===== src/rtl/ascii_hex_parser.sv =====
// ASCII hex token parser: folds hex digit strings into binary words, one word per
// terminated token, with error pulses for illegal characters and over-long tokens.
module ascii_hex_parser #(
  parameter int unsigned DATA_WIDTH = 32
) (
  input  logic                  clk,
  input  logic                  rst_n,
  input  logic [7:0]            rx_data,
  input  logic                  rx_valid,
  output logic                  rx_ready,
  output logic [DATA_WIDTH-1:0] word_out,
  output logic                  word_valid,
  input  logic                  word_ready,
  output logic [4:0]            digit_count,
  output logic                  err_invalid,
  output logic                  err_overflow
);

  localparam int unsigned MaxDigits = DATA_WIDTH / 4;

  typedef enum logic [1:0] {StIdle, StAccum, StHold, StDiscard} state_e;

  state_e                state_q, state_d;
  logic [DATA_WIDTH-1:0] acc_q, acc_d;
  logic [DATA_WIDTH-1:0] word_q, word_d;
  logic [4:0]            count_q, count_d;
  logic [4:0]            dcount_q, dcount_d;
  logic                  err_inv_q, err_inv_d;
  logic                  err_ovf_q, err_ovf_d;

  logic       accept;
  logic       is_digit;
  logic       is_term;
  logic       is_invalid;
  logic       at_max;
  logic [3:0] nibble;

  // Character classification and digit value.
  always_comb begin
    is_digit = 1'b1;
    is_term  = 1'b0;
    nibble   = 4'd0;
    if (rx_data >= 8'h30 && rx_data <= 8'h39) begin
      nibble = rx_data[3:0];
    end else if ((rx_data >= 8'h41 && rx_data <= 8'h46) ||
                 (rx_data >= 8'h61 && rx_data <= 8'h66)) begin
      nibble = rx_data[3:0] + 4'd9;
    end else begin
      is_digit = 1'b0;
      is_term  = (rx_data == 8'h0D) || (rx_data == 8'h0A) || (rx_data == 8'h20);
    end
  end

  assign is_invalid = !is_digit && !is_term;
  assign accept     = rx_valid && rx_ready;
  assign at_max     = (count_q == 5'(MaxDigits));

  always_ff @(posedge clk) begin
    if (!rst_n) begin
      state_q <= StIdle;
    end else begin
      state_q <= state_d;
    end
  end

  always_comb begin
    state_d = state_q;
    unique case (state_q)
      StIdle: begin
        if (accept && is_digit) begin
          state_d = StAccum;
        end else if (accept && is_invalid) begin
          state_d = StDiscard;
        end
      end
      StAccum: begin
        if (accept && is_term) begin
          state_d = StHold;
        end else if (accept && (is_invalid || at_max)) begin
          state_d = StDiscard;
        end
      end
      StHold: begin
        if (word_ready) begin
          state_d = StIdle;
        end
      end
      StDiscard: begin
        if (accept && is_term) begin
          state_d = StIdle;
        end
      end
    endcase
  end

  // Both handshake outputs come straight from the registered state.
  always_comb begin
    rx_ready     = (state_q != StHold);
    word_valid   = (state_q == StHold);
    word_out     = word_q;
    digit_count  = dcount_q;
    err_invalid  = err_inv_q;
    err_overflow = err_ovf_q;
  end

  always_comb begin
    acc_d     = acc_q;
    count_d   = count_q;
    word_d    = word_q;
    dcount_d  = dcount_q;
    err_inv_d = 1'b0;
    err_ovf_d = 1'b0;
    unique case (state_q)
      StIdle: begin
        if (accept && is_digit) begin
          acc_d   = DATA_WIDTH'(nibble);
          count_d = 5'd1;
        end else if (accept && is_invalid) begin
          err_inv_d = 1'b1;
        end
      end
      StAccum: begin
        if (accept && is_digit) begin
          if (at_max) begin
            err_ovf_d = 1'b1;
          end else begin
            acc_d   = (acc_q << 4) | DATA_WIDTH'(nibble);
            count_d = count_q + 5'd1;
          end
        end else if (accept && is_invalid) begin
          err_inv_d = 1'b1;
        end else if (accept && is_term) begin
          word_d   = acc_q;
          dcount_d = count_q;
        end
      end
      StHold: begin
        if (word_ready) begin
          acc_d   = '0;
          count_d = 5'd0;
        end
      end
      StDiscard: begin
        if (accept && is_term) begin
          acc_d   = '0;
          count_d = 5'd0;
        end
      end
    endcase
  end

  always_ff @(posedge clk) begin
    if (!rst_n) begin
      acc_q     <= '0;
      count_q   <= 5'd0;
      word_q    <= '0;
      dcount_q  <= 5'd0;
      err_inv_q <= 1'b0;
      err_ovf_q <= 1'b0;
    end else begin
      acc_q     <= acc_d;
      count_q   <= count_d;
      word_q    <= word_d;
      dcount_q  <= dcount_d;
      err_inv_q <= err_inv_d;
      err_ovf_q <= err_ovf_d;
    end
  end

endmodule


===== config.mk =====
export PLATFORM = asap7
export DESIGN_NAME = ascii_hex_parser
export DESIGN_NICKNAME = d
export VERILOG_FILES = /design/src/rtl/ascii_hex_parser.sv
export SDC_FILE = /design/constraint.sdc
export NUM_CORES = 1
export LEC_CHECK = 0
export ABC_CLOCK_PERIOD_IN_PS = 395
export BUFFER_PORTS_ARGS = -buffer_cell BUFx2_ASAP7_75t_R
export CAP_MARGIN = 25
export CORE_MARGIN = 1
export CORE_UTILIZATION = 40
export CORNER = TC
export CTS_CLUSTER_DIAMETER = 20
export DETAILED_ROUTE_END_ITERATION = 7
export HOLD_SLACK_MARGIN = 3.0
export SLEW_MARGIN = 20
export SYNTH_ARGS = -nofsm -noshare
export SYNTH_HDL_FRONTEND = slang
export SYNTH_SLANG_ARGS = --single-unit

===== constraint.sdc =====
# times in ps, capacitances in fF
create_clock -name clk -period 395 [get_ports clk]
set_input_delay 79 -clock clk [delete_from_list [all_inputs] [get_ports clk]]
set_output_delay 79 -clock clk [all_outputs]
set_load 1 [all_outputs]

==> results of run 1 <==
## cell families (layout without fill, tap and decap cells)
kind of cell | after synthesis | after routing | share of synthesized area, %
compound gates | 135 | 135 | 26.8
buf+inv | 123 | 170 | 13.4
simple gates | 102 | 102 | 17.4
flops | 78 | 78 | 42.1
xor+xnor | 1 | 1 | 0.297
## stage by stage
stage	hold slack, ps	worst slack [ps]	instance area [um2]
CTS	56.2	65.3	60.0
global placement	76.1	12.5	58.2
global route	53.8	45.8	60.0
floorplan	70.1	49.0	54.0
detailed placement	75.7	6.55	58.2
finish	58.0	60.3	60.0
## tightest hold or removal path, delay by kind of cell
kind / cells / cell delay (ps)
AOI/OAI and AO/OA: 2 / 28
and+or+nand+nor: 1 / 17
buffers and inverters: 1 / 13
## power groups by stage
stage                     Combinational (mW)  Clock [mW]  Sequential, mW
final                                  0.130       0.156           0.247
after global routing                   0.138       0.166           0.247
after CTS                              0.131       0.158           0.247
after detailed placement               0.131           0           0.257
after global placement                 0.130           0           0.257
after floorplan                        0.129           0           0.258
## area by class of cell
type | count | area (um2) | share of cell area [%]
Clock inverter | 4 | 0.321 | 0.535
Sequential cell | 78 | 22.7 | 37.9
Tap cell | 84 | 2.45 | 4.08
Inverter | 89 | 3.89 | 6.49
Multi-Input combinational cell | 238 | 24.0 | 40.0
Timing Repair Buffer | 65 | 5.10 | 8.51
Clock buffer | 12 | 1.44 | 2.41
## layout by cell type, fill, tap and decap left out
cell and count:
AO21x1 41, AND4x1 5, INVx1 89, AOI221x1 1
BUFx4 9, OR5x1 1, OAI21x1 5, BUFx3 10
BUFx6f 3, BUFx4f 1, OAI22x1 1, NOR2x1 38
AO221x1 2, NAND2x1 3, AND3x4 1, OA21x2 37
AND5x1 3, OA31x2 2, XNOR2x2 1, NOR3x1 2
OR3x1 5, DFFHQNx1 78, INVx5 1, AND2x2 6
AOI211x1 1, BUFx10 2, AND3x1 36, OR4x1 2
AOI21x1 3, OA211x2 42, INVx3 3, BUFx2 52
## synth_stat cells (2+ instances only)
cell type	n
OA31x2	2
AND4x1	5
INVx1	89
AO221x1	2
OR4x1	2
AND3x1	36
OAI21x1	5
AO21x1	41
BUFx2	22
OA21x2	37
BUFx12f	2
NAND2x1	3
NOR3x1	2
BUFx6f	3
DFFHQNx1	78
NOR2x1	38
BUFx4f	6
OA211x2	42
AOI21x1	3
OR3x1	5
AND5x1	3
AND2x2	6
## state kept, by name, indices dropped and copies added (netlist names)
| register | cells |
|---|---|
| err_invalid | 1 |
| count_q | 5 |
| digit_count | 5 |
| word_out | 32 |
| state_q | 2 |
| acc_q | 32 |
| err_overflow | 1 |
## routing by layer
metal / routed length (um) / part of all wire, %
M4: 66 / 6.8
M2: 418 / 43
M5: 37 / 3.8
M3: 443 / 46
M6: 0 / 0
M7: 0 / 0
## how the worst max path moves through the flow
stage	start	to	slack, ps	depth (start not counted)
after CTS	state_q[1]	acc_q[31]	65	8
after detailed placement	rx_data[2]	acc_q[31]	7	9
after global routing	state_q[1]	acc_q[22]	46	8
after floorplan	rx_data[2]	count_q[2]	49	9
after global placement	rx_data[2]	acc_q[25]	12	9
final	state_q[1]	acc_q[24]	60	8
==> summary.txt, run 1 <==
Clock network
  – CTS tree: built
  – Post_cts resized: 0
  – Clock sink count: 78
  – H-tree levels: 3
  – Clock slew at reported path FFs: 25 ps
  – Clock root buffer: BUFx4
  – Max Buffers Root-to-Sink: 2
  – Worst-Skew Late Latency: 64 ps
  – TritonCTS Buffers: 9
  – Number of post-CTS setup repair buffers: 0
  – Hold_buf cts: 0

STA
  – Fmax: 2990 MHz
  – Final Cycle Share: 84.7%
  – # setup viols final: 0
  – Final Max Tran Viols: 0
  – RSZ-0062 raised after global routing: no
  – Hold Vio Cnt, Final: 0
  – Worst slew margin: 63.2%
  – Period minus WS final: 335 ps
  – Skew final: 4.02 ps
  – Setup TNS: 0 ps
  – Tightest Pin Transition: 118 ps

Place
  – Inst Count DP: 554
  – Buffers on Ports: 52
  – RePlAce Congestion: 0.517
  – HPWL after detailed placement: 650 um

Setup path
  – Slowest stage cell, crit path: DFFHQNx1
  – CP cell instances: BUFx3 -> OA21x2 -> AOI221x1 -> NOR2x1 -> OA21x2 -> BUFx6f -> AND3x1 -> OA21x2
  – Critical path required time: 448 ps
  – Worst r2r src: state_q[1]
  – Worst Path Buf+Inv: 2
  – Crit. End Element: register
  – Crit path max-delay family: compound AO/OA/AOI/OAI gates
  – Max incr delay on CP: 57 ps
  – Worst Setup Start Kind: register
  – Reg2reg setup slack: 60 ps
  – Worst-path fanout max: 24
  – Reg-to-reg endpoint: acc_q[24]
  – Worst Reg-to-Reg Cells: 8
  – Crit Path Category: reg2reg
  – Crit path DAT: 388 ps
  – CP most frequent cell: OA21x2

Synthesis
  – Post-synth top flop: DFFHQNx1
  – Synthesized area: 54.0 um2
  – Yosys top cell area share: 42.1%
  – Ys async rst share: 0%
  – Cells after Synth: 439
  – Synthesized flop and latch total: 78
  – Syn_area_per_cell: 0.123 um2
  – Synthesis Warnings: 1
  – Synth area leaders: DFFHQNx1 (42%), OA211x2 (9.1%), INVx1 (7.2%), OA21x2 (7.0%), AO21x1 (6.6%)
  – Synth area leader: DFFHQNx1
  – Synth cell types: 29
  – Seq/Total Area, Yosys: 42.1%
  – Net Count, Synth: 451

GRT
  – GRT busiest layer: M2
  – GRT M3 Usage: 12.8%
  – Largest net degree at the start of global routing: 73
  – M2 usage in global routing: 15.6%
  – Total grt overflow: 0
  – Vias in the first global route: 3603
  – Total Routing Usage GR: 6.85%
  – M4 Resource Use GR: 2.32%
  – First-pass GRT wire length: 1.63 mm

Power
  – Peak supply drop: 2.48 mV
  – Pwr Total: 0.533 mW
  – Switching Power: 0.177 mW
  – Gate power share: 24.5%
  – P_int: 0.355 mW
  – Reg power frac: 46.3%
  – Leak: 59.3 nW
  – PwrDens: 8880 nW/um2
  – Sw frac: 33.3%
  – Clock network fraction of design power: 29.2%

Status
  – Status: complete, no violations

Floorplanning
  – I/O pins: 53
  – Die width: 13.6 um
  – Die ar.: 185 um2
  – Starting Density: 41.2%
  – Row cnt: 42
  – CORE AREA: 131 um2
  – Chip height: 13.6 um

Finish
  – Share of layout cells above drive strength 1: 35.0%
  – Area Growth Syn to Fin: 11.0%
  – Ant. Diodes: 0
  – Fillers: 710
  – Final core occ: 45.8%
  – Fin cells: 570
  – Layout Nets: 493

Route
  – Via density: 6.54
  – Antenna-violating nets left: 0
  – Routed wire per std cell: 1.69 um
  – Vias: 3725
  – First DRT Iteration DRCs: 107
  – Detailed Route WL: 966 um
  – Drt drc: 0
  – Drt pass-1 iters: 3

Min path
  – Worst Hold End: state_q[1]
  – Hold_sp: word_ready
  – Worst hold stages: 4
  – Hold crit path type: in2reg

Flow run
  – Max-cap violations: 0
No activity file was read; power rests on OpenSTA's default activity.
==> run 2: changes to the inputs <==
--- a/config.mk
+++ b/config.mk
@@ -5,7 +5,8 @@
 export SDC_FILE = /design/constraint.sdc
 export NUM_CORES = 1
 export LEC_CHECK = 0
-export ABC_CLOCK_PERIOD_IN_PS = 395
+export ABC_AREA = 1
+export ABC_CLOCK_PERIOD_IN_PS = 300
 export BUFFER_PORTS_ARGS = -buffer_cell BUFx2_ASAP7_75t_R
 export CAP_MARGIN = 25
 export CORE_MARGIN = 1
==> constraint.sdc (replaced) <==
# times in ps, capacitances in fF
create_clock -name clk -period 300 [get_ports clk]
set_input_delay 60 -clock clk [delete_from_list [all_inputs] [get_ports clk]]
set_output_delay 60 -clock clk [all_outputs]
set_load 1 [all_outputs]
==> run 2 against run 1 <==
  * Cell area increased by 31%
  * Power increased by 70%
  * First-iteration DRC count decreased by 5.6%
  * Routed wire length increased by 16%
  * Non-clock buffer count increased by 27
  * Sequential share of layout area decreased by 8.9 points
  * Worst setup slack got worse by 35 ps
  * Clock-buffer cell count unchanged
  * Clock skew increased by 0.61 ps
  * Synthesized area increased by 28%
  * Hold slack got worse by 41 ps
  * Largest cell class unchanged
  * Highest routed layer unchanged
==> summary.txt, run 2 <==
Synthesis
  – Synthesized area: 69.1 um2 (+28%)
  – Ys async rst share: 0% (unchanged)
  – Adder-cell share of the synthesized area: 0% (unchanged)
  – Post-synth top flop: DFFHQNx1
  – Yosys top cell area share: 32.9% (-9.2 points)
  – Simple-gate area share of the yosys netlist: 24.0% (+6.6 points)
  – Compound-Gate Fraction of Synth Area: 29.1% (+2.4 points)
  – Net Count, Synth: 525 (+16%)
  – Seq/Total Area, Yosys: 32.9% (-9.2 points)
  – Most frequent cells after synthesis: INVx1 (92), AOI21x1 (84), DFFHQNx1 (78)
  – Synth area leaders: DFFHQNx1 (33%), AOI21x1 (14%), NAND3x2 (8.4%), OAI21x1 (8.1%), OA21x2 (6.2%)
  – Most common cell in the netlist: INVx1
  – Synth cell types: 27 (-6.9%)
  – Synthesis Warnings: 1 (unchanged)
  – Cells after Synth: 513 (+17%)
  – Combinational family with the most area after synthesis: compound AO/OA/AOI/OAI gates
  – Synthesized flop and latch total: 78 (unchanged)
  – Synth area leader: DFFHQNx1
  – Post-synthesis xor/xnor area fraction: 0.464% (+0.17 points)
  – Syn_area_per_cell: 0.135 um2 (+9.4%)

Clock network
  – H-tree levels: 3 (unchanged)
  – Number of post-CTS setup repair buffers: 0 (unchanged)
  – Post_cts resized: 0 (unchanged)
  – TritonCTS Buffers: 9 (unchanged)
  – Clock root buffer: BUFx4
  – Clock sink count: 78 (unchanged)
  – Hold_buf cts: 0 (unchanged)
  – Worst-Skew Late Latency: 66 ps (+2 ps)
  – Max Buffers Root-to-Sink: 2 (unchanged)
  – Clock slew at reported path FFs: 26 ps (about the same)
  – CTS tree: built

STA
  – Skew final: 4.63 ps (+0.609 ps)
  – Final Max Tran Viols: 0 (unchanged)
  – Final WS setup: 25.1 ps (-35.1 ps)
  – Hold Vio Cnt, Final: 0 (unchanged)
  – Final Cycle Share: 91.6% (+6.9 points)
  – Fmax: 3640 MHz (+22%)
  – Tightest Pin Transition: 98.2 ps (-19.6 ps)
  – Fin Hold WS: 16.6 ps (-41.4 ps)
  – Worst slew margin: 69.3% (+6.1 points)
  – # setup viols final: 0 (unchanged)
  – RSZ-0062 raised after global routing: no
  – Period minus WS final: 275 ps (-59.9 ps)

Floorplanning
  – Die width: 15.1 um (+11%)
  – I/O pins: 53 (unchanged)
  – CORE AREA: 169 um2 (+29%)
  – Die ar.: 229 um2 (+24%)
  – Starting Density: 40.8% (-0.43 points)
  – Row cnt: 48 (+14%)
  – Chip height: 15.1 um (+11%)

Place
  – RePlAce Congestion: 0.526 (+1.6%)
  – Setup Slack @ Placement: -9.50 ps (-16.0 ps)
  – Inst Count DP: 661 (+19%)
  – Buffers on Ports: 52 (unchanged)
  – HPWL after detailed placement: 822 um (+27%)

Route
  – Vias: 4203 (+13%)
  – M4 wire len: 58 um (-12%)
  – Routed wire per std cell: 1.66 um (-1.9%)
  – Drt pass-1 iters: 2 (-1)
  – Via density: 6.21 (-5.0%)
  – Detailed Route WL: 1.13 mm (+16%)
  – DR WL M3: 556 um (+26%)
  – First DRT Iteration DRCs: 101 (-5.6%)
  – M2 wire length: 473 um (+13%)
  – Antenna-violating nets left: 0 (unchanged)
  – Drt drc: 0 (unchanged)

Power
  – Reg power frac: 35.7% (-11 points)
  – Sw frac: 38.4% (+5.1 points)
  – Peak supply drop: 3.11 mV (+25%)
  – Clock network fraction of design power: 28.9% (-0.3 points)
  – Gate power share: 35.3% (+11 points)
  – Leak: 73.4 nW (+24%)
  – Switching Power: 0.348 mW (+96%)
  – Pwr Total: 0.905 mW (+70%)
  – P_int: 0.557 mW (+57%)
  – PwrDens: 11600 nW/um2 (+30%)

Setup path
  – Worst-path fanout max: 18 (-25%)
  – Worst Setup Start Kind: register
  – Critical path required time: 358 ps (-90 ps)
  – Worst Reg-to-Reg Cells: 7 (-1)
  – Reg2reg setup slack: 25 ps (-35 ps)
  – Crit path DAT: 333 ps (-55 ps)
  – Crit Path Category: reg2reg
  – Crit. End Element: register

Finish
  – Share of layout cells above drive strength 1: 34.3% (-0.73 points)
  – Ant. Diodes: 0 (unchanged)
  – Area Growth Syn to Fin: 13.4%
  – Most common cell after layout, fill and taps aside: INVx1
  – Fillers: 851 (+20%)
  – Commonest cells after routing, fill and taps aside: INVx1 (91), AOI21x1 (84), DFFHQNx1 (78)
  – Fin cells: 677 (+19%)
  – Layout Nets: 588 (+19%)
  – Final core occ: 46.2% (+0.48 points)

GRT
  – Vias in the first global route: 4173 (+16%)
  – Total grt overflow: 0 (unchanged)
  – Largest net degree at the start of global routing: 37 (-49%)
  – Total Routing Usage GR: 6.47% (-0.38 points)
  – First-pass GRT wire length: 1.93 mm (+18%)

Flow run
  – Max-cap violations: 0 (unchanged)

Min path
  – Hold crit path type: in2reg
  – Worst hold stages: 2 (-2)

Status
  – Status: complete, no violations
-- run 2: cell count changes after synthesis, sizes merged, moves of 6 or more --
cell | before | now
OA211 | 42 | 0
NAND3 | 0 | 37
NAND2 | 3 | 12
NOR2 | 38 | 25
AOI21 | 3 | 84
INV | 89 | 97
OAI21 | 5 | 48
BUF | 34 | 40
AO21 | 41 | 1
-- run 2: cells by family after synthesis --
kind of cell	Yosys count
compound gates	177
buf+inv	137
simple gates	119
flops	78
xor+xnor	2
-- run 2: metrics by stage --
stage,instance area (um2),TNS [ps]
after floorplan,69.1,0
after detailed placement,75.9,-350
after global placement,75.9,-128
after global routing,78.3,0
after CTS,78.3,0
final,78.3,0
-- run 2: power groups by stage --
stage | Clock, mW | Sequential, mW | Combinational [mW]
floorplan | 0 | 0.338 | 0.289
global placement | 0 | 0.337 | 0.321
detailed placement | 0 | 0.337 | 0.322
CTS | 0.265 | 0.323 | 0.323
global route | 0.277 | 0.324 | 0.335
finish | 0.262 | 0.323 | 0.320
-- run 2: critical path, stage by stage, from the launching register on --
cell,delay [ps]
DFFHQNx1,72
AND2x2,32
AND3x1,30
AND2x2,28
AOI21x1,19
BUFx10,47
NAND3x1,22
AOI21x1,12
-- run 2: path summary, 6_finish.rpt --
path | from | end
setup / recovery | count_q[1] | acc_q[8]
setup reg to reg | count_q[1] | acc_q[8]
hold / removal | rst_n | err_overflow
hold reg to reg | acc_q[15] | word_out[15]
-- run 2: per-layer routing --
metal / track usage (%) / part of all wire (%)
M2: 14.4 / 42
M3: 12.7 / 49
M4: 1.89 / 5.2
M5: 2.58 / 3.3
M6: 0 / 0
M7: 0 / 0
-- run 2: cell type report --
| cell class | count | area [um2] | area share, % |
|---|---|---|---|
| clock buffer | 12 | 2.00 | 2.55 |
| clock inverter | 4 | 0.365 | 0.465 |
| inverter | 97 | 4.40 | 5.62 |
| multi-input combinational | 298 | 37.0 | 47.3 |
| sequential | 78 | 22.7 | 29.0 |
| tap | 96 | 2.80 | 3.57 |
| timing repair buffer | 92 | 8.98 | 11.5 |
==> run 3: changes to the inputs <==
--- a/config.mk
+++ b/config.mk
@@ -6,15 +6,16 @@
 export NUM_CORES = 1
 export LEC_CHECK = 0
 export ABC_AREA = 1
-export ABC_CLOCK_PERIOD_IN_PS = 300
+export ABC_CLOCK_PERIOD_IN_PS = 230
 export BUFFER_PORTS_ARGS = -buffer_cell BUFx2_ASAP7_75t_R
 export CAP_MARGIN = 25
 export CORE_MARGIN = 1
-export CORE_UTILIZATION = 40
+export CORE_UTILIZATION = 45
 export CORNER = TC
 export CTS_CLUSTER_DIAMETER = 20
 export DETAILED_ROUTE_END_ITERATION = 7
 export HOLD_SLACK_MARGIN = 3.0
+export PLACE_DENSITY = 0.68
 export SLEW_MARGIN = 20
 export SYNTH_ARGS = -nofsm -noshare
 export SYNTH_HDL_FRONTEND = slang
==> constraint.sdc (replaced) <==
# times in ps, capacitances in fF
create_clock -name clk -period 230 [get_ports clk]
set_input_delay 46 -clock clk [delete_from_list [all_inputs] [get_ports clk]]
set_output_delay 46 -clock clk [all_outputs]
set_load 1 [all_outputs]
==> run 3 against run 2 <==
  * The flow now finishes with violations (setup timing)
  * Hold slack better by 4.6 ps
  * Global-route usage grew 0.86 points
  * Cell area rose by 6.6%
  * Maximum frequency increased by 6.7%
  * Register-to-register slack lost 53 ps
  * Clock-buffer cell count grew 3
  * Sequential power up 31%
==> summary.txt, run 3 (synthesis gave the netlist of run 2 again) <==
Clock network
  – TritonCTS Buffers: 9 (unchanged)
  – Clock slew at reported path FFs: 25 ps (about the same)
  – Worst-Skew Late Latency: 65 ps (about the same)
  – Max Buffers Root-to-Sink: 2 (unchanged)
  – H-tree levels: 3 (unchanged)
  – Clock sink count: 78 (unchanged)
  – CTS tree: built
  – Clock root buffer: BUFx4

Setup path
  – Max incr delay on CP: 66 ps (-5 ps)
  – Worst Path Buf+Inv: 4 (+3)
  – Crit. End Element: register
  – Worst r2r src: state_q[0]
  – Worst Setup Start Kind: register
  – CP most frequent cell: NOR2x2
  – Slowest stage cell, crit path: DFFHQNx2
  – Worst-path fanout max: 10 (-8)
  – Worst Reg-to-Reg Cells: 10 (+3)
  – Critical path required time: 281 ps (-77 ps)
  – Crit path DAT: 308 ps (-25 ps)
  – CP cell instances: INVx3 -> NOR2x2 -> NOR2x2 -> INVx3 -> NOR2x2 -> OAI21x1 -> BUFx6f -> BUFx6f -> OAI21x1 -> AOI21x1
  – Crit path max-delay family: buffers and inverters
  – WP depth: 10 (+3)
  – Setup crit start: state_q[0]
  – Crit Path Category: reg2reg

Min path
  – Worst hold stages: 3 (+1)
  – Hold_sp: rst_n
  – Hold crit path type: in2reg

Status
  – Status: finished, violations left
  – Failing checks: setup timing

Floorplanning
  – Row cnt: 45 (-6.3%)
  – Chip height: 14.4 um (-5.0%)
  – Die width: 14.4 um (-5.0%)
  – CORE AREA: 150 um2 (-12%)
  – I/O pins: 53 (unchanged)
  – Starting Density: 46.2% (+5.4 points)
  – Die ar.: 207 um2 (-9.7%)

GRT
  – First-pass GRT wire length: 2.00 mm (+3.9%)
  – Total Routing Usage GR: 7.33% (+0.86 points)
  – Total grt overflow: 0 (unchanged)
  – Largest net degree at the start of global routing: 34 (-8.1%)
  – Vias in the first global route: 4330 (+3.8%)

Finish
  – Ant. Diodes: 0 (unchanged)
  – Area Growth Syn to Fin: 20.8%
  – Most common cell after layout, fill and taps aside: INVx1
  – Share of layout cells above drive strength 1: 39.5% (+5.3 points)
  – Fillers: 751 (-12%)
  – Commonest cells after routing, fill and taps aside: INVx1 (89), AOI21x1 (84), DFFHQNx1 (77)
  – Final core occ: 55.8% (+9.5 points)
  – Layout Nets: 632 (+7.5%)
  – Reg area: 22.8 um2 (about the same)
  – Multi-input logic area: 37.1 um2 (+0.16%)

Power
  – Reg power frac: 34.5% (-1.2 points)
  – PwrDens: 14700 nW/um2 (+27%)
  – P_int: 0.768 mW (+38%)
  – Gate power share: 42.3% (+7.0 points)
  – Leak: 84.3 nW (+15%)
  – Sw frac: 37.4% (-1.1 points)
  – Switching Power: 0.458 mW (+32%)
  – Peak supply drop: 4.06 mV (+30%)
  – Clock network fraction of design power: 23.2% (-5.7 points)

Place
  – RePlAce Congestion: 0.516 (-1.9%)
  – HPWL after detailed placement: 799 um (-2.8%)
  – Setup Slack @ Placement: -63.5 ps (-54.0 ps)
  – Buffers on Ports: 52 (unchanged)

STA
  – Skew final: 5.26 ps (+0.634 ps)
  – Fmax: 3880 MHz (+6.7%)
  – Final WS setup: -27.5 ps (-52.6 ps)
  – RSZ-0062 raised after global routing: yes
  – Period minus WS final: 257 ps (-17.4 ps)
  – Final Cycle Share: 112% (+20 points)
  – Tightest Pin Transition: 73.6 ps (-24.6 ps)
  – # setup viols final: 78 (+78)
  – Hold Vio Cnt, Final: 0 (unchanged)
  – Final Max Tran Viols: 0 (unchanged)
  – Worst slew margin: 77.0% (+7.7 points)

Route
  – Via density: 6.25 (+0.70%)
  – Detailed Route WL: 1.19 mm (+5.8%)
  – Drt drc: 0 (unchanged)
  – Vias: 4470 (+6.4%)
  – First DRT Iteration DRCs: 87 (-14%)
  – Drt pass-1 iters: 3 (+1)
  – M4 wire len: 77 um (+33%)
  – DR WL M3: 596 um (+7.2%)
  – Top Metal Used: M5
  – Antenna-violating nets left: 0 (unchanged)
  – M2 wire length: 486 um (+2.7%)
  – Routed wire per std cell: 1.66 um (+0.16%)

Flow run
  – Max-cap violations: 0 (unchanged)
[run 3: changes by cell type in the layout (fill, tap and decap cells not counted), sizes merged]
cell,previous run,this run
BUF,104,151
INV,101,98
[run 3: layer usage]
metal / up-vias / track usage [%]
M1: 1852 / -
M2: 2431 / 16.8
M3: 151 / 14.2
M4: 36 / 2.48
M5: 0 / 2.33
M6: 0 / 0
M7: - / 0
[run 3: power groups by stage]
stage	Clock, mW	Sequential, mW	Combinational, mW
4_1_cts	0.288	0.422	0.465
5_1_grt	0.302	0.423	0.540
6_report	0.285	0.422	0.518
2_1_floorplan	0	0.441	0.397
3_5_place_dp	0	0.440	0.432
3_3_place_gp	0	0.440	0.430
[run 3: repair_timing]
action                                  in CTS  in global routing
gates resized for setup                     19                 23
endpoints found under the hold margin        1                  0
pin swaps                                    4                  6
setup buffers                                4                  8
hold buffers                                 1                  0
cloned                                       5                  5
endpoints found under the setup margin      78                 78
[run 3: area by class of cell]
type	count	share of cell area [%]
Clock inverter	1	0.0874
Multi-Input combinational cell	298	44.4
Clock buffer	15	2.20
Timing Repair Buffer	136	17.5
Sequential cell	78	27.3
Tap cell	90	3.15
Inverter	97	5.33
[run 3: worst paths after layout]
kind | to | slack (ps)
worst min register to register | word_out[5] | 66
worst max-delay path | acc_q[29] | -27
worst max register to register | acc_q[29] | -27
worst min-delay path | err_invalid | 21
[run 3: through the flow]
step | hold WS (ps) | cell area, um2 | power (mW) | setup TNS, ps | std cells
floorplan | 48.6 | 70.3 | 0.838 | -2313 | 513
global placement | 67.3 | 77.3 | 0.870 | -4179 | 676
detailed placement | 67.2 | 77.3 | 0.872 | -4333 | 676
CTS | 20.1 | 81.3 | 1.18 | -1673 | 702
global route | 18.0 | 83.4 | 1.27 | -2253 | 715
finish | 21.2 | 83.4 | 1.23 | -1565 | 715
[run 3: worst reg2reg max path: cells and delay by family, from the launching register on]
kind,cells,stage delay (ps)
compound gates,3,45
buf+inv,4,82
flops,1,66
simple gates,3,51
